The PDK used here is ASAP7 with modified .lib files: the timing, capacitance and power values were changed, while the .lef, .gds and wire RC files are unchanged. All results below are for the modified .lib, and differ from what the original PDK gives.

## src/rtl/mtf_pkg.sv

```systemverilog
// Shared types for the move-to-front decoder: symbol kinds, the deframer
// symbol layout, and the one-hot to position helper.
package mtf_pkg;

  localparam int DATA_W_DEF    = 8;
  localparam int HISTORY_L_DEF = 4;

  typedef enum logic {
    SYM_IDX = 1'b0,
    SYM_LIT = 1'b1
  } sym_kind_e;

  // Symbol as delivered by the deframer, at the default geometry.
  typedef struct packed {
    sym_kind_e                          kind;
    logic [$clog2(HISTORY_L_DEF)-1:0]   idx;
    logic [DATA_W_DEF-1:0]              lit;
  } mtf_sym_t;

  // Position of the set bit in a one-hot word; all-zero input gives 0.
  function automatic int unsigned onehot_dec(input logic [31:0] oh);
    int unsigned pos;
    pos = 0;
    for (int unsigned i = 0; i < 32; i++) begin
      if (oh[i]) pos = pos | i;
    end
    return pos;
  endfunction

endpackage

```

## src/rtl/mtf_history_table.sv

```systemverilog
// Most-recent-first unique history: move-to-front on update plus a
// parallel literal compare against every valid entry.
module mtf_history_table
  import mtf_pkg::*;
#(
  parameter  int DATA_W      = 8,
  parameter  int HISTORY_L   = 4,
  localparam int HISTORY_L_W = $clog2(HISTORY_L)
) (
  input  logic                              clk_in,
  input  logic                              reset_in,
  input  logic                              upd,
  input  logic [HISTORY_L_W-1:0]            shift_pos,
  input  logic                              shift_all,
  input  logic [DATA_W-1:0]                 new_val,
  input  logic [DATA_W-1:0]                 cmp_val,
  output logic [HISTORY_L-1:0][DATA_W-1:0]  entries,
  output logic [HISTORY_L-1:0]              valid,
  output logic [HISTORY_L-1:0]              match_oh
);

  always_comb begin
    match_oh = '0;
    for (int i = 0; i < HISTORY_L; i++) begin
      match_oh[i] = valid[i] && (entries[i] == cmp_val);
    end
  end

  // Entries above shift_pos keep their value unless a fresh value is inserted.
  always_ff @(posedge clk_in) begin
    if (reset_in) begin
      entries <= '0;
      valid   <= '0;
    end else if (upd) begin
      for (int i = 1; i < HISTORY_L; i++) begin
        if (shift_all || (i <= int'(shift_pos))) entries[i] <= entries[i-1];
      end
      entries[0] <= new_val;
      if (shift_all) valid <= {valid[HISTORY_L-2:0], 1'b1};
    end
  end

endmodule

```

## src/rtl/mtf_decoder.sv

```systemverilog
// Move-to-front decoder: turns index/literal symbols back into data values
// while keeping a history in lock-step with the encoder.
module mtf_decoder
  import mtf_pkg::*;
#(
  parameter  int DATA_W      = 8,
  parameter  int HISTORY_L   = 4,
  localparam int HISTORY_L_W = $clog2(HISTORY_L)
) (
  input  logic                    clk_in,
  input  logic                    reset_in,
  input  logic                    sym_valid_in,
  output logic                    sym_ready_out,
  input  logic                    sym_is_lit_in,
  input  logic [HISTORY_L_W-1:0]  sym_idx_in,
  input  logic [DATA_W-1:0]       sym_lit_in,
  output logic                    data_valid_out,
  input  logic                    data_ready_in,
  output logic [DATA_W-1:0]       data_out,
  output logic                    err_out,
  output logic [HISTORY_L-1:0]    hist_valid_out
);

  logic [HISTORY_L-1:0][DATA_W-1:0] entries;
  logic [HISTORY_L-1:0]             valid;
  logic [HISTORY_L-1:0]             match_oh;
  logic [HISTORY_L_W-1:0]           lit_pos;
  logic                             accept;
  logic                             upd;
  logic                             shift_all;
  logic [HISTORY_L_W-1:0]           shift_pos;
  logic [DATA_W-1:0]                new_val;
  logic                             dec_ok;
  logic                             dec_err;

  assign sym_ready_out  = ~data_valid_out | data_ready_in;
  assign accept         = sym_valid_in & sym_ready_out;
  assign hist_valid_out = valid;
  assign lit_pos        = HISTORY_L_W'(onehot_dec(32'(match_oh)));

  mtf_history_table #(
    .DATA_W    (DATA_W),
    .HISTORY_L (HISTORY_L)
  ) u_hist (
    .clk_in    (clk_in),
    .reset_in  (reset_in),
    .upd       (upd),
    .shift_pos (shift_pos),
    .shift_all (shift_all),
    .new_val   (new_val),
    .cmp_val   (sym_lit_in),
    .entries   (entries),
    .valid     (valid),
    .match_oh  (match_oh)
  );

  // A literal already in the list is handled exactly like an index to it.
  always_comb begin
    upd       = 1'b0;
    shift_all = 1'b0;
    shift_pos = '0;
    new_val   = '0;
    dec_ok    = 1'b0;
    dec_err   = 1'b0;
    if (accept) begin
      if (sym_kind_e'(sym_is_lit_in) == SYM_LIT) begin
        upd     = 1'b1;
        dec_ok  = 1'b1;
        new_val = sym_lit_in;
        if (|match_oh) shift_pos = lit_pos;
        else           shift_all = 1'b1;
      end else if ((int'(sym_idx_in) < HISTORY_L) && valid[sym_idx_in]) begin
        upd       = 1'b1;
        dec_ok    = 1'b1;
        new_val   = entries[sym_idx_in];
        shift_pos = sym_idx_in;
      end else begin
        dec_err = 1'b1;
      end
    end
  end

  always_ff @(posedge clk_in) begin
    if (reset_in) begin
      data_valid_out <= 1'b0;
      data_out       <= '0;
      err_out        <= 1'b0;
    end else begin
      err_out <= dec_err;
      if (dec_ok) begin
        data_valid_out <= 1'b1;
        data_out       <= new_val;
      end else if (data_ready_in) begin
        data_valid_out <= 1'b0;
      end
    end
  end

endmodule

```

## config.mk

```make
export PLATFORM = asap7
export DESIGN_NAME = mtf_decoder
export DESIGN_NICKNAME = d
export VERILOG_FILES = /design/src/rtl/mtf_pkg.sv /design/src/rtl/mtf_history_table.sv /design/src/rtl/mtf_decoder.sv
export SDC_FILE = /design/constraint.sdc
export NUM_CORES = 1
export LEC_CHECK = 0
export ABC_CLOCK_PERIOD_IN_PS = 375
export BUFFER_PORTS_ARGS = -buffer_cell BUFx4_ASAP7_75t_R
export CAP_MARGIN = 25
export CORE_UTILIZATION = 25
export CORNER = TC
export CTS_BUF_LIST = BUFx4_ASAP7_75t_R BUFx8_ASAP7_75t_R
export CTS_CLUSTER_SIZE = 25
export DETAILED_ROUTE_END_ITERATION = 12
export GPL_TIMING_DRIVEN = 0
export PLACE_DENSITY_LB_ADDON = 0.12
export SLEW_MARGIN = 0
export SYNTH_ARGS = -nofsm -noshare
export SYNTH_HDL_FRONTEND = slang
export SYNTH_SLANG_ARGS = --single-unit
export TC_NLDM_LIB_FILES = /design/modified/asap7sc7p5t_AO_RVT_TT_nldm_211120.lib /design/modified/asap7sc7p5t_INVBUF_RVT_TT_nldm_220122.lib /design/modified/asap7sc7p5t_OA_RVT_TT_nldm_211120.lib /design/modified/asap7sc7p5t_SIMPLE_RVT_TT_nldm_211120.lib /design/modified/asap7sc7p5t_SEQ_RVT_TT_nldm_220123.lib
```

## constraint.sdc

```tcl
# times in ps, capacitances in fF
create_clock -name clk_in -period 375 [get_ports clk_in]
set_clock_uncertainty 5 [all_clocks]
set_input_delay 37.5 -clock clk_in [delete_from_list [all_inputs] [get_ports clk_in]]
set_output_delay 37.5 -clock clk_in [all_outputs]
set_load 1 [all_outputs]
```

## asap7_excerpts/config.mk

```make
# Excerpt of asap7/config.mk
# The design's config.mk overrides what is set with ?=.
export DONT_USE_CELLS          = *x1p*_ASAP7* *xp*_ASAP7*
export DONT_USE_CELLS          += SDF* ICG*
export IO_PLACER_H             ?= M4
export IO_PLACER_V             ?= M5
export PLACE_DENSITY ?= 0.60
export MIN_ROUTING_LAYER       ?= M2
export MIN_CLK_ROUTING_LAYER   ?= M4
export MAX_ROUTING_LAYER       ?= M7
```

## asap7_excerpts/tech.lef

```lef
# Excerpt of asap7/lef/asap7_tech_1x_201209.lef
LAYER M1
  TYPE ROUTING ;
  DIRECTION VERTICAL ;
  PITCH 0.036 ;
  WIDTH 0.018 ;
END M1
LAYER M2
  TYPE ROUTING ;
  DIRECTION HORIZONTAL ;
  WIDTH 0.018 ;
  PITCH 0.045 0.036 ;
END M2
LAYER M3
  TYPE ROUTING ;
  DIRECTION VERTICAL ;
  PITCH 0.036 ;
  WIDTH 0.018 ;
END M3
LAYER M4
  TYPE ROUTING ;
  DIRECTION HORIZONTAL ;
  PITCH 0.048 ;
  WIDTH 0.024 ;
END M4
LAYER M5
  TYPE ROUTING ;
  DIRECTION VERTICAL ;
  PITCH 0.048 ;
  WIDTH 0.024 ;
END M5
LAYER M6
  TYPE ROUTING ;
  DIRECTION HORIZONTAL ;
  PITCH 0.064 ;
  WIDTH 0.032 ;
END M6
LAYER M7
  TYPE ROUTING ;
  DIRECTION VERTICAL ;
  PITCH 0.064 ;
  WIDTH 0.032 ;
  TYPE ROUTING ;
  DIRECTION VERTICAL ;
END M7
# Excerpt of asap7/lef/asap7sc7p5t_28_R_1x_220121a.lef
SITE asap7sc7p5t
  CLASS CORE ;
  SIZE 0.054 BY 0.270 ;
END asap7sc7p5t
```

## asap7_excerpts/setRC.tcl

```tcl
# Excerpt of asap7/setRC.tcl
# kohm/um and fF/um, for estimates until the routed wires are extracted.
set_layer_rc -layer M2 -resistance 4.62311E-02 -capacitance 1.84542E-01
set_layer_rc -layer M3 -resistance 3.63251E-02 -capacitance 1.53955E-01
set_layer_rc -layer M4 -resistance 2.03083E-02 -capacitance 1.89434E-01
set_layer_rc -layer M5 -resistance 1.93005E-02 -capacitance 1.71593E-01
set_layer_rc -layer M6 -resistance 1.18619E-02 -capacitance 1.76146E-01
set_layer_rc -layer M7 -resistance 1.25311E-02 -capacitance 1.47030E-01
set_wire_rc -signal -resistance 3.23151E-02 -capacitance 1.73323E-01
set_wire_rc -clock -resistance 5.13971E-02 -capacitance 1.44549E-01
```

## asap7_excerpts/modified/cells.lib

```liberty
/* Modified .lib (not the original ASAP7 values) */
/* Excerpt of the modified library that the flow read. Cells: for some kinds of gate, the type with
   the most total area after synthesis of run 1. Some cells of the worst setup path after layout of
   run 1 are included. Some of that path's arcs have their delay table, with only the index points
   near the path's slews and loads. Where several tables fit an arc's edges, the slowest sets its
   delay; tables that set no delay on this path are left out. Further tables are examples, with
   their first few index points only. Units and nominal conditions, the same in each file, are given
   once. Other cells, attributes and tables are omitted. */
/* /design/modified/asap7sc7p5t_AO_RVT_TT_nldm_211120.lib (modified) */
library (asap7sc7p5t_AO_RVT_TT_nldm_211120) {
  delay_model : table_lookup;
  capacitive_load_unit (1,ff);
  leakage_power_unit : "1pW";
  time_unit : "1ps";
  voltage_unit : "1V";
  nom_voltage : 0.7;
  lu_table_template (delay_template_7x7_x1) {
    variable_1 : input_net_transition;
    variable_2 : total_output_net_capacitance;
  }
  cell (AO21x1_ASAP7_75t_R) {
    area : 0.08748;
    leakage_power () {
      value : 52.1732;
    }
    pin (Y) {
      direction : output;
      function : "(A1 * A2) + (B)";
    }
    pin (A1) {
      direction : input;
      capacitance : 0.594947;
    }
    pin (A2) {
      direction : input;
      capacitance : 0.609921;
    }
    pin (B) {
      direction : input;
      capacitance : 0.610689;
    }
  }
  cell (AO21x2_ASAP7_75t_R) {
    area : 0.10206;
    pin (Y) {
      direction : output;
      function : "(A1 * A2) + (B)";
      timing () {
        related_pin : "B";
        timing_sense : positive_unate;
        timing_type : combinational;
        when : "(!A1 * A2)";
        cell_fall (delay_template_7x7_x1) {
          index_1 ("5, 10");
          index_2 ("5.76, 11.52");
          values ( \
            "23.5335, 30.3892", \
            "24.3881, 31.2459" \
          );
        }
      }
    }
    pin (A1) {
      direction : input;
      capacitance : 0.595283;
    }
    pin (A2) {
      direction : input;
      capacitance : 0.611826;
    }
    pin (B) {
      direction : input;
      capacitance : 0.612517;
    }
  }
}
/* /design/modified/asap7sc7p5t_INVBUF_RVT_TT_nldm_220122.lib (modified) */
library (asap7sc7p5t_INVBUF_RVT_TT_nldm_211120) {
  lu_table_template (delay_template_7x7_x1) {
    variable_1 : input_net_transition;
    variable_2 : total_output_net_capacitance;
  }
  power_lut_template (power_template_7x7_x1) {
    variable_1 : input_transition_time;
    variable_2 : total_output_net_capacitance;
  }
  cell (BUFx12f_ASAP7_75t_R) {
    area : 0.26244;
    pin (Y) {
      direction : output;
      function : "A";
      timing () {
        related_pin : "A";
        timing_sense : positive_unate;
        timing_type : combinational;
        cell_fall (delay_template_7x7_x1) {
          index_1 ("20, 40");
          index_2 ("5.76, 11.52, 23.04");
          values ( \
            "19.244, 21.3428, 24.8402", \
            "24.554, 26.7222, 30.3162" \
          );
        }
      }
    }
    pin (A) {
      direction : input;
      capacitance : 1.82745;
    }
  }
  cell (BUFx2_ASAP7_75t_R) {
    area : 0.0729;
    leakage_power () {
      value : 65.4845;
    }
    pin (Y) {
      direction : output;
      function : "A";
      internal_power () {
        related_pin : "A";
        rise_power (power_template_7x7_x1) {
          index_1 ("5, 10, 20");
          index_2 ("1.44, 2.88");
          values ( \
            "0.175531, 0.183925", \
            "0.171849, 0.179547", \
            "0.164187, 0.1691" \
          );
        }
      }
    }
    pin (A) {
      direction : input;
      capacitance : 0.416738;
    }
  }
  cell (INVx1_ASAP7_75t_R) {
    area : 0.04374;
    leakage_power () {
      value : 37.8575;
    }
    pin (Y) {
      direction : output;
      function : "!A";
      timing () {
        related_pin : "A";
        timing_sense : negative_unate;
        timing_type : combinational;
        cell_rise (delay_template_7x7_x1) {
          index_1 ("5, 10, 20");
          index_2 ("0.72, 1.44");
          values ( \
            "5.80201, 8.26665", \
            "7.30746, 9.75736", \
            "9.73829, 12.8256" \
          );
        }
      }
    }
    pin (A) {
      direction : input;
      capacitance : 0.489743;
    }
  }
}
/* /design/modified/asap7sc7p5t_OA_RVT_TT_nldm_211120.lib (modified) */
library (asap7sc7p5t_OA_RVT_TT_nldm_211120) {
  lu_table_template (delay_template_7x7_x1) {
    variable_1 : input_net_transition;
    variable_2 : total_output_net_capacitance;
  }
  power_lut_template (power_template_7x7_x1) {
    variable_1 : input_transition_time;
    variable_2 : total_output_net_capacitance;
  }
  cell (OA211x2_ASAP7_75t_R) {
    area : 0.11664;
    leakage_power () {
      value : 91.8987;
    }
    pin (Y) {
      direction : output;
      function : "(A1 * B * C) + (A2 * B * C)";
      timing () {
        related_pin : "B";
        timing_sense : positive_unate;
        timing_type : combinational;
        when : "(A1 * A2 * C)";
        cell_fall (delay_template_7x7_x1) {
          index_1 ("10, 20");
          index_2 ("1.44, 2.88");
          values ( \
            "26.5215, 29.4322", \
            "28.8978, 31.7945" \
          );
        }
      }
      internal_power () {
        related_pin : "C";
        when : "(!A1 * A2 * B)";
        rise_power (power_template_7x7_x1) {
          index_1 ("5, 10, 20");
          index_2 ("1.44, 2.88, 5.76");
          values ( \
            "0.218941, 0.226133, 0.235321", \
            "0.216648, 0.224002, 0.233821", \
            "0.215015, 0.221804, 0.231034" \
          );
        }
      }
    }
    pin (A1) {
      direction : input;
      capacitance : 0.346545;
    }
    pin (A2) {
      direction : input;
      capacitance : 0.367005;
    }
    pin (B) {
      direction : input;
      capacitance : 0.279607;
    }
    pin (C) {
      direction : input;
      capacitance : 0.287162;
    }
  }
}
/* /design/modified/asap7sc7p5t_SIMPLE_RVT_TT_nldm_211120.lib (modified) */
library (asap7sc7p5t_SIMPLE_RVT_TT_nldm_211120) {
  lu_table_template (delay_template_7x7_x1) {
    variable_1 : input_net_transition;
    variable_2 : total_output_net_capacitance;
  }
  cell (AND3x1_ASAP7_75t_R) {
    area : 0.08748;
    leakage_power () {
      value : 52.3952;
    }
    pin (Y) {
      direction : output;
      function : "(A * B * C)";
    }
    pin (A) {
      direction : input;
      capacitance : 0.636935;
    }
    pin (B) {
      direction : input;
      capacitance : 0.597256;
    }
    pin (C) {
      direction : input;
      capacitance : 0.596473;
    }
  }
  cell (AND4x2_ASAP7_75t_R) {
    area : 0.11664;
    pin (Y) {
      direction : output;
      function : "(A * B * C * D)";
      timing () {
        related_pin : "A";
        timing_sense : positive_unate;
        timing_type : combinational;
        cell_fall (delay_template_7x7_x1) {
          index_1 ("20, 40, 80");
          index_2 ("1.44, 2.88");
          values ( \
            "22.551, 25.5472", \
            "28.571, 31.7179", \
            "36.6252, 40.0193" \
          );
        }
      }
    }
    pin (A) {
      direction : input;
      capacitance : 0.64163;
    }
    pin (B) {
      direction : input;
      capacitance : 0.595247;
    }
    pin (C) {
      direction : input;
      capacitance : 0.592578;
    }
    pin (D) {
      direction : input;
      capacitance : 0.611081;
    }
  }
  cell (NAND2x1_ASAP7_75t_R) {
    area : 0.08748;
    leakage_power () {
      value : 50.1795;
    }
    pin (Y) {
      direction : output;
      function : "(!A) + (!B)";
      timing () {
        related_pin : "A";
        timing_sense : negative_unate;
        timing_type : combinational;
        cell_rise (delay_template_7x7_x1) {
          index_1 ("5, 10");
          index_2 ("0.72, 1.44, 2.88");
          values ( \
            "7.05643, 9.07208, 13.0035", \
            "8.2229, 10.3047, 14.223" \
          );
        }
      }
    }
    pin (A) {
      direction : input;
      capacitance : 0.821852;
    }
    pin (B) {
      direction : input;
      capacitance : 0.821975;
    }
  }
  cell (NOR2x1_ASAP7_75t_R) {
    area : 0.08748;
    leakage_power () {
      value : 42.6727;
    }
    pin (Y) {
      direction : output;
      function : "(!A * !B)";
      timing () {
        related_pin : "A";
        timing_sense : negative_unate;
        timing_type : combinational;
        cell_rise (delay_template_7x7_x1) {
          index_1 ("5, 10, 20");
          index_2 ("0.72, 1.44");
          values ( \
            "6.93212, 9.02769", \
            "8.05518, 10.1673", \
            "9.83828, 12.1885" \
          );
        }
      }
    }
    pin (A) {
      direction : input;
      capacitance : 0.921251;
    }
    pin (B) {
      direction : input;
      capacitance : 0.935806;
    }
  }
  cell (OR3x1_ASAP7_75t_R) {
    area : 0.08748;
    leakage_power () {
      value : 45.4418;
    }
    pin (Y) {
      direction : output;
      function : "(A) + (B) + (C)";
      timing () {
        related_pin : "B";
        timing_sense : positive_unate;
        timing_type : combinational;
        cell_fall (delay_template_7x7_x1) {
          index_1 ("5, 10, 20");
          index_2 ("0.72, 1.44");
          values ( \
            "31.819, 35.9939", \
            "33.1419, 37.3012", \
            "35.9207, 40.0817" \
          );
        }
      }
    }
    pin (A) {
      direction : input;
      capacitance : 0.573764;
    }
    pin (B) {
      direction : input;
      capacitance : 0.53647;
    }
    pin (C) {
      direction : input;
      capacitance : 0.536748;
    }
  }
  cell (XNOR2x1_ASAP7_75t_R) {
    area : 0.17496;
    pin (Y) {
      direction : output;
      function : "(A * B) + (!A * !B)";
      timing () {
        related_pin : "A";
        timing_sense : positive_unate;
        timing_type : combinational;
        when : "B";
        cell_fall (delay_template_7x7_x1) {
          index_1 ("20, 40");
          index_2 ("0.72, 1.44");
          values ( \
            "28.1032, 30.936", \
            "34.6972, 37.5192" \
          );
        }
      }
    }
    pin (A) {
      direction : input;
      capacitance : 1.58034;
    }
    pin (B) {
      direction : input;
      capacitance : 1.577;
    }
  }
  cell (XNOR2x2_ASAP7_75t_R) {
    area : 0.16038;
    leakage_power () {
      value : 113.538;
    }
    pin (Y) {
      direction : output;
      function : "(A * B) + (!A * !B)";
    }
    pin (A) {
      direction : input;
      capacitance : 1.01156;
    }
    pin (B) {
      direction : input;
      capacitance : 0.977962;
    }
  }
}
/* /design/modified/asap7sc7p5t_SEQ_RVT_TT_nldm_220123.lib (modified) */
library (asap7sc7p5t_SEQ_RVT_TT_nldm_220123) {
  lu_table_template (delay_template_7x7) {
    variable_1 : input_net_transition;
    variable_2 : total_output_net_capacitance;
  }
  power_lut_template (passive_power_template_7x1) {
    variable_1 : input_transition_time;
  }
  cell (DFFHQNx1_ASAP7_75t_R) {
    area : 0.2916;
    leakage_power () {
      value : 89.5974;
    }
    pin (QN) {
      direction : output;
      function : "IQN";
      timing () {
        related_pin : "CLK";
        timing_sense : non_unate;
        timing_type : rising_edge;
        cell_fall (delay_template_7x7) {
          index_1 ("20, 40");
          index_2 ("1.44, 2.88");
          values ( \
            "60.6469, 69.7102", \
            "66.7831, 75.8445" \
          );
        }
      }
    }
    pin (CLK) {
      direction : input;
      capacitance : 0.465241;
      internal_power () {
        when : "(!D * !QN)";
        fall_power (passive_power_template_7x1) {
          index_1 ("5, 10");
          values ( \
            "0.631221, 0.627446" \
          );
        }
      }
    }
    pin (D) {
      direction : input;
      capacitance : 0.547646;
    }
    ff (IQN,IQNN) {
      clocked_on : "CLK";
      next_state : "!D";
    }
  }
}
```

Results with the modified .lib:
=== Use of the excerpt's cells after synthesis of run 1 ===
{| class="wikitable"
|+ Cells by type
! cell !! number !! area (sq um)
|-
| DFFHQNx1 || 38 || 11.081
|-
| OA211x2 || 37 || 4.316
|-
| BUFx2 || 46 || 3.353
|-
| NAND2x1 || 35 || 3.062
|-
| XNOR2x2 || 15 || 2.406
|-
| INVx1 || 45 || 1.968
|-
| XNOR2x1 || 11 || 1.925
|-
| AO21x1 || 21 || 1.837
|-
| OR3x1 || 15 || 1.312
|-
| AND3x1 || 8 || 0.700
|-
| BUFx12f || 1 || 0.262
|-
| NOR2x1 || 2 || 0.175
|-
| AND4x2 || 1 || 0.117
|-
| AO21x2 || 1 || 0.102
|-
| other types (14) || 45 || 5.657
|-
| total || 321 || 38.272
|}

=== Slew, load and delay along the final worst setup path of run 1 ===
With extracted wires. A load is pins plus wire; the timer also models wire resistance, so a delay can differ from the table's value at that load.

* Path kind: flip-flop to flip-flop
* Clock arrival at the launching flip-flop: 50.1 ps

{| class="wikitable"
|+ Arc by arc
! cell !! arc !! edges !! wire delay to the input (ps) !! slew at the input (ps) !! load capacitance (fF) !! arc delay (ps) !! output arrival (ps)
|-
| DFFHQNx1 || CLK->QN || rise->fall || 0.0 || 22.7 || 2.38 || 67.3 || 117.3
|-
| XNOR2x1 || A->Y || fall->fall || 0.2 || 35.1 || 0.73 || 33.1 || 150.7
|-
| OR4x1 || D->Y || fall->fall || 0.0 || 16.3 || 1.11 || 47.6 || 198.3
|-
| OR4x1 || C->Y || fall->fall || 0.2 || 19.5 || 3.50 || 60.0 || 258.5
|-
| AND4x2 || A->Y || fall->fall || 0.5 || 39.9 || 1.40 || 28.4 || 287.4
|-
| AO21x2 || B->Y || fall->fall || 0.1 || 10.0 || 7.31 || 25.3 || 312.8
|-
| BUFx12f || A->Y || fall->fall || 1.6 || 23.2 || 9.74 || 21.1 || 335.5
|-
| OR3x1 || B->Y || fall->fall || 1.6 || 11.7 || 0.41 || 31.8 || 368.9
|-
| OA211x2 || B->Y || fall->fall || 0.0 || 11.7 || 1.02 || 26.1 || 395.0
|-
| BUFx6f || A->Y || fall->fall || 0.1 || 10.0 || 0.69 || 14.2 || 409.3
|}

* Arrival time: 409.4 ps
* Required time: 419.9 ps
* Setup slack: 10.6 ps

Results with the modified .lib:
==> results of run 1 <==
[metal layers]
metal  routed length, microns  vias to the layer above  GRT usage, %  part of all wire, %
M1                          -                     1092             -                    -
M5                         15                        0          1.09                  1.6
M3                        439                       78          11.0                   48
M2                        432                     1476          13.5                   47
M7                          0                        -             0                    0
M6                          0                        0             0                    0
M4                         36                       17          1.47                  3.9
[cells in the mapped netlist, types with 4 or more instances]
cell / number
BUFx2: 46
INVx1: 45
DFFHQNx1: 38
OA211x2: 37
NAND2x1: 35
AO21x1: 21
OR3x1: 15
XNOR2x2: 15
XNOR2x1: 11
AO221x1: 10
AND3x1: 8
BUFx6f: 6
AND2x2: 5
OR4x1: 5
BUFx3: 4
[cells by family after synthesis]
group / after synthesis / share of synthesized area [%]
xor gates and xnor gates: 28 / 12.2
DFF: 38 / 29.0
AOI/OAI and AO/OA: 78 / 23.4
buffers and inverters: 102 / 17.8
and+or+nand+nor: 75 / 17.7
[registers in the layout, indices dropped and copies added, names as in the netlist]
register / cells
err_out: 1
data_valid_out: 1
u_hist.valid: 4
u_hist.entries: 32
[repair_timing]
item | 4_1_cts | 5_1_grt
endpoints found under the hold margin | 1 | 0
pin swaps | 1 | 1
setup endpoints to repair | 10 | 1
hold buffers | 1 | 0
setup buffers | 5 | 1
[power by group through the flow]
stage | Clock [W] | Combinational (W) | Sequential, W
4_1_cts | 0.0000760 | 0.000103 | 0.000157
3_5_place_dp | 0 | 0.000100 | 0.000162
2_1_floorplan | 0 | 0.0000821 | 0.000161
6_report | 0.0000727 | 0.000102 | 0.000156
5_1_grt | 0.0000790 | 0.000108 | 0.000157
3_3_place_gp | 0 | 0.000101 | 0.000162
[area by class of cell]
type                       count  area [sq um]
clock inverter                 3         0.233
sequential                    38          11.1
buffer                        57          4.84
clock buffer                   5         0.510
tap                           90          2.62
timing repair buffer          28          2.74
fill                         753           105
inverter                      45          1.97
multi-input combinational    181          20.4
[worst max-delay path: stages, from the launching register on]
cell and delay, ps:
DFFHQNx1 67, XNOR2x1 33, OR4x1 48, OR4x1 60, AND4x2 28, AO21x2 25, BUFx12f 21, OR3x1 32
OA211x2 26, BUFx6f 14
[worst paths after layout]
kind / startpoint / end / slack, ps
setup / recovery: u_hist.entries[29] / u_hist.entries[8] / 11
hold / removal: reset_in / data_valid_out / 2
setup reg to reg: u_hist.entries[29] / u_hist.entries[8] / 11
hold reg to reg: u_hist.entries[3] / u_hist.entries[3] / 66
[stage by stage]
step           hold slack, ps  setup WS [ps]
2_1_floorplan            24.6           20.0
3_3_place_gp             46.1          -9.56
3_5_place_dp             46.0          -7.07
4_1_cts                  1.33           8.53
5_1_grt                 0.748         0.0889
6_report                 1.81           10.6
==> summary.md, run 1 <==
| Metric | Value |
|---|---|
| Placer's final routability congestion estimate | `0.514` |
| Class of the most critical setup path | `flop to flop` |
| Internal | `0.000237 W` |
| Buffer depth of the longest clock path | `2` |
| Path depth of the worst reg2reg path | `9` |
| Required time reported for the critical path endpoint | `420 ps` |
| Area of placed instances | `43.0 sq um` |
| Standby leakage power | `18.7 nW` |
| # setup viols final | `0` |
| Hold/Removal Path Class | `input pin to flop` |
| Buffer cell driving the clock tree root | `BUFx4` |
| Proportion of synthesized flip-flops having asynchronous set or reset | `0%` |
| Synth Cell Area | `38.3 sq um` |
| CTS H-tree lvls | `2` |
| Die boundary height | `14.4 microns` |
| Wire per inst | `2.06 microns` |
| Number of nets at the end of the flow | `371` |
| Fin crit period | `364 ps` |
| Via count of the routed design | `2663` |
| Count of inserted antenna diode cells | `0` |
| Most common cell after layout, fill and taps aside | `BUFx2` |
| Library cell occupying the most area in the post-synthesis netlist | `DFFHQNx1` |
| Share of total power in combinational logic | `30.8%` |
| Vias per Instance | `5.96` |
| Final HPWL DP | `708 microns` |
| Worst rel slew slack | `82.8%` |
| DIE AREA | `207 sq um` |
| Switching part of the total power | `28.4%` |
| Number of nets with antenna violations after routing | `0` |
| Cell Count, Final, Fillers Out | `447` |
| Post-cts resize count | `0` |
| Worst-path clk slew | `23 ps` |
| Number of endpoints with negative hold slack in the final report | `0` |
| Core Area | `150 sq um` |
| Count of different cell masters after synthesis | `28` |
| IO buf count | `21` |
| Sort of element at the start of the critical path | `flop` |
| Total negative slack | `0 ps` |
| Yosys warnings | `1` |
| FF+latch count, synth | `38` |
| Type of element capturing the critical path | `flop` |
| Largest fanout on the critical path | `10` |
| Syn_area_per_cell | `0.119 sq um` |
| Via count of the first global-routing pass | `2657` |
| Fraction of the yosys area taken by sequential cells | `29.0%` |
| Transition at the pin with the smallest max-transition slack | `55.0 ps` |
| Number of buffers added by the clock tree synthesis step | `5` |
| Global router's overall resource usage | `5.59%` |
| Placed cells | `432` |
| Part of the total power dissipated in the clock network | `22.0%` |
| Hold Path Depth | `3` |
| Number of max-slew violations in the final report | `0` |
| TritonCTS clock tree | `built` |
| Die X-Extent | `14.4 microns` |
| Length of the first detailed-routing pass in iterations | `4` |
| Arrival time of the worst setup path | `409 ps` |
| Power per unit of standard cell area | `7460 nW/um^2` |
| Largest cells by area after synthesis | `DFFHQNx1, OA211x2, BUFx2` |
| Residual DRC count | `0` |
| Status | `finished, final reports clean` |
| Overall power | `0.000331 W` |
| Final critical-path share of the clock period | `97.2%` |
| Reg power frac | `47.2%` |
| Grt total ovfl | `0` |
| Layout overhead on the synthesized area | `16.0%` |
| Global-route wire length before repair | `1.42 mm` |
| Layout cell share with drive strength beyond 1 | `45.1%` |
| Initial core utilization | `25.6%` |
| Worst-case vdd ir drop | `1600 uV` |
| Maximum clock frequency | `2.74 GHz` |
| Final cell area excluding filler cells | `44.4 sq um` |
| Final core utilization | `29.7%` |
| Clock Latency Late Sink | `50 ps` |
| Top flip-flop cell by instance count after synthesis | `DFFHQNx1` |
| Leading cell types in the layout, fill and taps excluded | `BUFx2, INVx1, DFFHQNx1` |
| Sink count of the clock tree | `38` |
| Share of the synthesized area in the top cell type | `29.0%` |
| Detailed-route wire length | `923 microns` |
| Total net switching power | `0.0000939 W` |
| Ports placed on the boundary | `30` |
| # rows | `45` |
| Number of violations of the max-capacitance limit | `0` |
| Syn_nets | `336` |
| Pin count of the biggest net entering global routing | `13` |
| Unrepaired setup endpoints after global routing | `false` |
| Iteration-0 DRC Markers | `69` |
| Gate Count Post-Synth | `321` |
No activity file was read; power rests on OpenSTA's default activity.
==> run 2: changes to the inputs <==
- ABC_CLOCK_PERIOD_IN_PS: 375 -> default
- CORE_UTILIZATION: 25 -> 60
- HOLD_SLACK_MARGIN: default -> 12.0
Results with the modified .lib:
==> run 2 against run 1 <==
Cell count shrank 6.9%. First-iteration DRC count is 2.9% higher. Non-clock buffer count rose by 1. Setup slack got worse by 2.4 ps. Via count up 2.4%. Wire length shrank 23%. Die area decreased by 52%. Utilization grew 40 points. Worst hold slack improved by 14 ps. Largest power group unchanged. Highest routed layer unchanged.
==> summary.md, run 2 (same netlist as run 1, synthesis figures left out) <==
| Metric | Value |
|---|---|
| Arrival time of the worst setup path | `409 ps (about the same)` |
| Largest fanout on the critical path | `10 (unchanged)` |
| Dominant delay contributor by cell family on the critical path | `simple AND/OR/NAND/NOR gates` |
| Total negative slack | `0 ps (unchanged)` |
| Cell breakdown of the critical path | `XNOR2x1, OR4x1, OR4x1, AND4x2, AO21x2, BUFx12f, OR3x1, OA211x2, BUFx6f` |
| Registers with the most flip-flops | `u_hist.entries x32, u_hist.valid x4` |
| Number of violations of the max-capacitance limit | `0 (unchanged)` |
| Number of buffers and inverters on the critical path | `2 (unchanged)` |
| Part of the total power dissipated in the clock network | `20.6% (-1.4 points)` |
| Standby leakage power | `18.6 nW (-0.43%)` |
| Worst-case vdd ir drop | `1850 uV (+16%)` |
| # rows | `29 (-36%)` |
| Detailed-route wire length | `714 microns (-23%)` |
| Cell occurring most often along the worst timing path | `OR4x1` |
| Grt total ovfl | `0 (unchanged)` |
| Cell Count, Final, Fillers Out | `416 (-6.9%)` |
| Filler instances | `341 (-55%)` |
| Buffer cell driving the clock tree root | `BUFx4` |
| Residual DRC count | `0 (unchanged)` |
| Vias per Instance | `6.56 (+10%)` |
| Number of max-slew violations in the final report | `0 (unchanged)` |
| Clock Latency Late Sink | `49 ps (about the same)` |
| Worst rel slew slack | `83.2% (+0.42 points)` |
| Placer's final routability congestion estimate | `0.544 (+5.9%)` |
| Ports placed on the boundary | `30 (unchanged)` |
| Number of nets at the end of the flow | `372 (+0.27%)` |
| Maximum clock frequency | `2.73 GHz (-0.65%)` |
| DIE AREA | `99.7 sq um (-52%)` |
| Internal | `0.000236 W (-0.35%)` |
| Path depth of the worst reg2reg path | `9 (unchanged)` |
| Flip-flop count of the largest register after layout | `32 (unchanged)` |
| Most common cell after layout, fill and taps aside | `BUFx2` |
| Share of total power in combinational logic | `31.1% (+0.3 points)` |
| Reg power frac | `48.4% (+1.2 points)` |
| Via count of the routed design | `2727 (+2.4%)` |
| Count of inserted antenna diode cells | `0 (unchanged)` |
| Number of buffers added by the clock tree synthesis step | `5 (unchanged)` |
| Global-route wire length before repair | `1.14 mm (-20%)` |
| Storage element area | `11.1 sq um (unchanged)` |
| Pin count of the biggest net entering global routing | `12 (-1)` |
| TritonCTS clock tree | `built` |
| Cell count along the critical path | `9 (unchanged)` |
| Unrepaired setup endpoints after global routing | `false` |
| Buffer depth of the longest clock path | `2 (unchanged)` |
| Fin crit period | `367 ps (+2.39 ps)` |
| Core Area | `62.2 sq um (-58%)` |
| Register bank with the most flops | `u_hist.entries` |
| Final core utilization | `69.9% (+40 points)` |
| Global router's overall resource usage | `9.09% (+3.5 points)` |
| Final critical-path share of the clock period | `97.8% (+0.64 points)` |
| Crit-path max cell delay | `70 ps (+3 ps)` |
| Via count of the first global-routing pass | `2427 (-8.7%)` |
| Worst-path clk slew | `20 ps (-3 ps)` |
| Placed cells | `400 (-7.4%)` |
| Overall power | `0.000324 W (-2.1%)` |
| CTS H-tree lvls | `2 (unchanged)` |
| Leading cell types in the layout, fill and taps excluded | `BUFx2, INVx1, DFFHQNx1` |
| Length of the first detailed-routing pass in iterations | `4 (unchanged)` |
| Switching part of the total power | `27.1% (-1.3 points)` |
| Required time reported for the critical path endpoint | `417 ps (-3 ps)` |
| Power per unit of standard cell area | `7450 nW/um^2 (about the same)` |
| Die X-Extent | `9.99 microns (-31%)` |
| Master of the slowest instance on the critical path | `DFFHQNx1` |
| Iteration-0 DRC Markers | `71 (+2.9%)` |
| Hold/Removal Path Class | `input pin to flop` |
| Layout overhead on the synthesized area | `13.6%` |
| Total net switching power | `0.0000877 W (-6.6%)` |
| Wire per inst | `1.72 microns (-17%)` |
| Sink count of the clock tree | `38 (unchanged)` |
| Layout cell share with drive strength beyond 1 | `45.0% (-0.13 points)` |
| Die boundary height | `9.99 microns (-31%)` |
| Status | `finished, final reports clean` |
| # setup viols final | `0 (unchanged)` |
| Initial core utilization | `61.6% (+36 points)` |
| Area taken by multi-input logic gates | `20.4 sq um (unchanged)` |
| Hold Path Depth | `3 (unchanged)` |
| Transition at the pin with the smallest max-transition slack | `53.6 ps (-1.35 ps)` |
| IO buf count | `21 (unchanged)` |
| Type of element capturing the critical path | `flop` |
| Sort of element at the start of the critical path | `flop` |
| Number of endpoints with negative hold slack in the final report | `0 (unchanged)` |
| Class of the most critical setup path | `flop to flop` |
| Final HPWL DP | `567 microns (-20%)` |
| Number of nets with antenna violations after routing | `0 (unchanged)` |
run 2: changes by cell type in the layout (fill, tap and decap cells not counted), sizes merged:
cell	before	now
BUF	90	91
run 2: worst paths after layout:
kind                           start                 to  slack, ps
setup reg to reg  u_hist.entries[30]  u_hist.entries[8]          8
hold / removal         sym_lit_in[7]  u_hist.entries[7]         16
hold reg to reg    u_hist.entries[3]  u_hist.entries[3]         65
setup / recovery  u_hist.entries[30]  u_hist.entries[8]          8
run 2: power by group through the flow:
| stage | clock [W] | combinational [W] | sequential, W |
|---|---|---|---|
| floorplan | 0 | 0.0000821 | 0.000161 |
| global placement | 0 | 0.0000971 | 0.000162 |
| detailed placement | 0 | 0.0000978 | 0.000162 |
| CTS | 0.0000676 | 0.0000998 | 0.000157 |
| global route | 0.0000717 | 0.000105 | 0.000157 |
| finish | 0.0000666 | 0.000101 | 0.000157 |
run 2: layout make-up:
| class | instances | area share [%] |
|---|---|---|
| tap | 58 | 3.89 |
| timing repair buffer | 29 | 6.47 |
| inverter | 45 | 4.53 |
| buffer | 57 | 11.1 |
| clock buffer | 5 | 1.17 |
| clock inverter | 3 | 0.403 |
| sequential | 38 | 25.5 |
| multi-input combinational | 181 | 46.9 |
run 2: layer usage:
layer	global-route usage, %	vias up	wire length (microns)
M1	-	1092	-
M2	21.6	1460	285
M3	17.3	152	336
M4	2.63	23	69
M5	2.74	0	22
M6	0	0	0
M7	0	-	0
run 2: per-stage QoR:
step / area, sq um / setup WS [ps] / hold WS [ps]
after detailed placement: 42.1 / 0.913 / 45.7
final: 43.5 / 8.17 / 16.2
after global routing: 43.5 / 2.24 / 14.9
after global placement: 42.1 / 0.677 / 45.4
after CTS: 43.2 / 0.255 / 15.5
after floorplan: 38.3 / 20.0 / 24.6
run 2: worst register-to-register path, stage delays in order, from the launching register on:
cell,delay [ps]
DFFHQNx1,70
XNOR2x1,35
OR4x1,42
OR4x1,61
AND4x2,32
AO21x2,26
BUFx12f,22
OR3x1,32
OA211x2,26
BUFx6f,14
run 2: timing repair:
action,4_1_cts,5_1_grt
endpoints found under the setup margin,3,8
hold buffers,2,0
pin swaps,0,1
gates resized for setup,0,0
hold endpoints to repair,2,0
setup buffers,3,3
==> run 3: changes to the inputs <==
- CELL_PAD_IN_SITES_DETAIL_PLACEMENT: default -> 1
- CELL_PAD_IN_SITES_GLOBAL_PLACEMENT: default -> 1
- CORE_UTILIZATION: 60 -> 48
- clock period: 375 -> 390 ps (I/O delays scaled with it)
Results with the modified .lib:
==> run 3 against run 2 <==
Utilization is 13 points lower. Clock power down 2%. Fmax decreased by 2.9%. Critical path type unchanged. Critical endpoint unchanged. Largest cell class unchanged. Largest power group unchanged. Highest routed layer unchanged.
==> summary.md, run 3 (same netlist as run 1, synthesis figures left out) <==
| Metric | Value |
|---|---|
| Reg power frac | `48.1% (-0.3 points)` |
| Detailed-routed wire length on M3 | `442 microns (+32%)` |
| CTS H-tree lvls | `2 (unchanged)` |
| Detailed-route wire length | `843 microns (+18%)` |
| TritonCTS clock tree | `built` |
| Wire length on M2 | `332 microns (+16%)` |
| Cell breakdown of the critical path | `XNOR2x1, OR4x1, OR4x1, AND4x2, AO21x2, BUFx12f, OR3x1, OA211x2, BUFx6f` |
| Routed wl M4 | `48 microns (-30%)` |
| Number of max-slew violations in the final report | `0 (unchanged)` |
| Master of the slowest instance on the critical path | `DFFHQNx1` |
| Ports placed on the boundary | `30 (unchanged)` |
| Global-route wire length before repair | `1.32 mm (+16%)` |
| Transition at the pin with the smallest max-transition slack | `57.0 ps (+3.39 ps)` |
| # setup viols final | `0 (unchanged)` |
| Sink count of the clock tree | `38 (unchanged)` |
| Part of the total power dissipated in the clock network | `20.8% (+0.2 points)` |
| Most common cell after layout, fill and taps aside | `BUFx2` |
| Count of inserted antenna diode cells | `0 (unchanged)` |
| Via count of the first global-routing pass | `2737 (+13%)` |
| Crit-path max cell delay | `72 ps (+2 ps)` |
| Clock Latency Late Sink | `49 ps (about the same)` |
| Worst-case vdd ir drop | `1860 uV (+0.35%)` |
| Residual DRC count | `0 (unchanged)` |
| Placer's final routability congestion estimate | `0.546 (+0.29%)` |
| Number of nets with antenna violations after routing | `0 (unchanged)` |
| DIE AREA | `119 sq um (+20%)` |
| Grt total ovfl | `0 (unchanged)` |
| Number of endpoints with negative hold slack in the final report | `0 (unchanged)` |
| Startpoint of the worst-slack reg-to-reg timing path | `u_hist.entries[29]` |
| Status | `finished, final reports clean` |
| Switching part of the total power | `27.8% (+0.73 points)` |
| Final critical-path share of the clock period | `96.9% (-0.94 points)` |
| Via count of the routed design | `2802 (+2.8%)` |
| Number of nets at the end of the flow | `369 (-0.81%)` |
| Leading cell types in the layout, fill and taps excluded | `BUFx2, INVx1, DFFHQNx1` |
| Required time reported for the critical path endpoint | `433 ps (+16 ps)` |
| Buffer depth of the longest clock path | `2 (unchanged)` |
| Number of violations of the max-capacitance limit | `0 (unchanged)` |
| Worst rel slew slack | `82.2% (-1.1 points)` |
| IO buf count | `21 (unchanged)` |
| Power per unit of standard cell area | `7230 nW/um^2 (-3.0%)` |
| Pin count of the biggest net entering global routing | `12 (unchanged)` |
| Worst-path clk slew | `21 ps (about the same)` |
| Unrepaired setup endpoints after global routing | `false` |
| Largest fanout on the critical path | `10 (unchanged)` |
| Fin crit period | `378 ps (+11.0 ps)` |
| Core Area | `76.5 sq um (+23%)` |
| Type of element capturing the critical path | `flop` |
| Cell occurring most often along the worst timing path | `OR4x1` |
| Registers with the most flip-flops | `u_hist.entries x32, u_hist.valid x4` |
| Die boundary height | `10.9 microns (+9.4%)` |
| Share of total power in combinational logic | `31.1% (about the same)` |
| Initial core utilization | `50.0% (-12 points)` |
| Wire per inst | `2.01 microns (+17%)` |
| Standby leakage power | `18.4 nW (-1.2%)` |
| Layout cell share with drive strength beyond 1 | `44.5% (-0.47 points)` |
| Length of the first detailed-routing pass in iterations | `3 (-1)` |
| Internal | `0.000226 W (-4.2%)` |
| Number of buffers added by the clock tree synthesis step | `5 (unchanged)` |
| Worst reg-to-reg setup slack | `12 ps (+4 ps)` |
| Hold/Removal Path Class | `input pin to flop` |
| Post-cts resize count | `0 (unchanged)` |
| Launching element of the worst setup path | `u_hist.entries[29]` |
| Buffer cell driving the clock tree root | `BUFx4` |
| Final core utilization | `56.7% (-13 points)` |
| Global router's overall resource usage | `8.67% (-0.43 points)` |
| # rows | `32 (+10%)` |
| Iteration-0 DRC Markers | `93 (+31%)` |
| Die X-Extent | `10.9 microns (+9.4%)` |
| Filler instances | `588 (+72%)` |
| Register bank with the most flops | `u_hist.entries` |
| Final HPWL DP | `652 microns (+15%)` |
| Hold_sp | `sym_lit_in[7]` |
| Sort of element at the start of the critical path | `flop` |
| Total net switching power | `0.0000872 W (-0.60%)` |
| Vias per Instance | `6.69 (+2.0%)` |
| Maximum clock frequency | `2.65 GHz (-2.9%)` |
| Flip-flop count of the largest register after layout | `32 (unchanged)` |
| Total negative slack | `0 ps (unchanged)` |
| Arrival time of the worst setup path | `421 ps (+12 ps)` |
| Class of the most critical setup path | `flop to flop` |
| Layout overhead on the synthesized area | `13.3%` |
[run 3: per-layer routing]
metal  vias to the layer above  share of wire (%)  global-route usage [%]
M7                           -                  0                       0
M6                           0                  0                       0
M5                           0                2.5                    2.38
M4                          22                5.7                    1.99
M3                         114                 52                    18.8
M2                        1578                 39                    18.5
M1                        1088                  -                       -
[run 3: repair_timing]
action,CTS,global route
setup buffers,0,3
endpoints found under the hold margin,2,0
hold buffers,2,0
endpoints found under the setup margin,0,3
[run 3: path summary, 6_finish.rpt]
path              cells after the start                end
setup / recovery                      9  u_hist.entries[8]
setup reg to reg                      9  u_hist.entries[8]
hold reg to reg                       2  u_hist.entries[6]
hold / removal                        3  u_hist.entries[7]
[run 3: stage by stage]
step / std cells / hold slack [ps] / setup WS, ps / total power, W / instance area (sq um)
after global placement: 406 / 47.5 / 10.4 / 0.000251 / 42.3
final: 419 / 17.4 / 12.1 / 0.000313 / 43.4
after CTS: 416 / 17.0 / 5.03 / 0.000314 / 43.1
after global routing: 419 / 15.5 / 7.85 / 0.000323 / 43.4
after detailed placement: 406 / 47.6 / 10.8 / 0.000252 / 42.3
after floorplan: 321 / 26.1 / 35.0 / 0.000234 / 38.3
[run 3: power by group through the flow]
| stage | Clock, W | Sequential, W | Combinational (W) |
|---|---|---|---|
| floorplan | 0 | 0.000155 | 0.0000789 |
| global placement | 0 | 0.000156 | 0.0000948 |
| detailed placement | 0 | 0.000156 | 0.0000959 |
| CTS | 0.0000657 | 0.000151 | 0.0000966 |
| global route | 0.0000693 | 0.000152 | 0.000102 |
| finish | 0.0000651 | 0.000151 | 0.0000975 |
[run 3: final cells by class]
type	instances	area [sq um]	share of cell area (%)
tap	64	1.87	4.30
buffer	57	4.84	11.2
clock inverter	3	0.175	0.403
multi-input combinational	181	20.4	47.0
timing repair buffer	26	2.55	5.88
inverter	45	1.97	4.54
sequential	38	11.1	25.5
clock buffer	5	0.510	1.18
[run 3: critical path: cells and delay by family, from the launching register on]
kind	cells	cell delay [ps]
flip-flops	1	72
XOR/XNOR	1	35
buffers and inverters	2	35
AO/OA/AOI/OAI	2	52
AND/OR/NAND/NOR	4	174
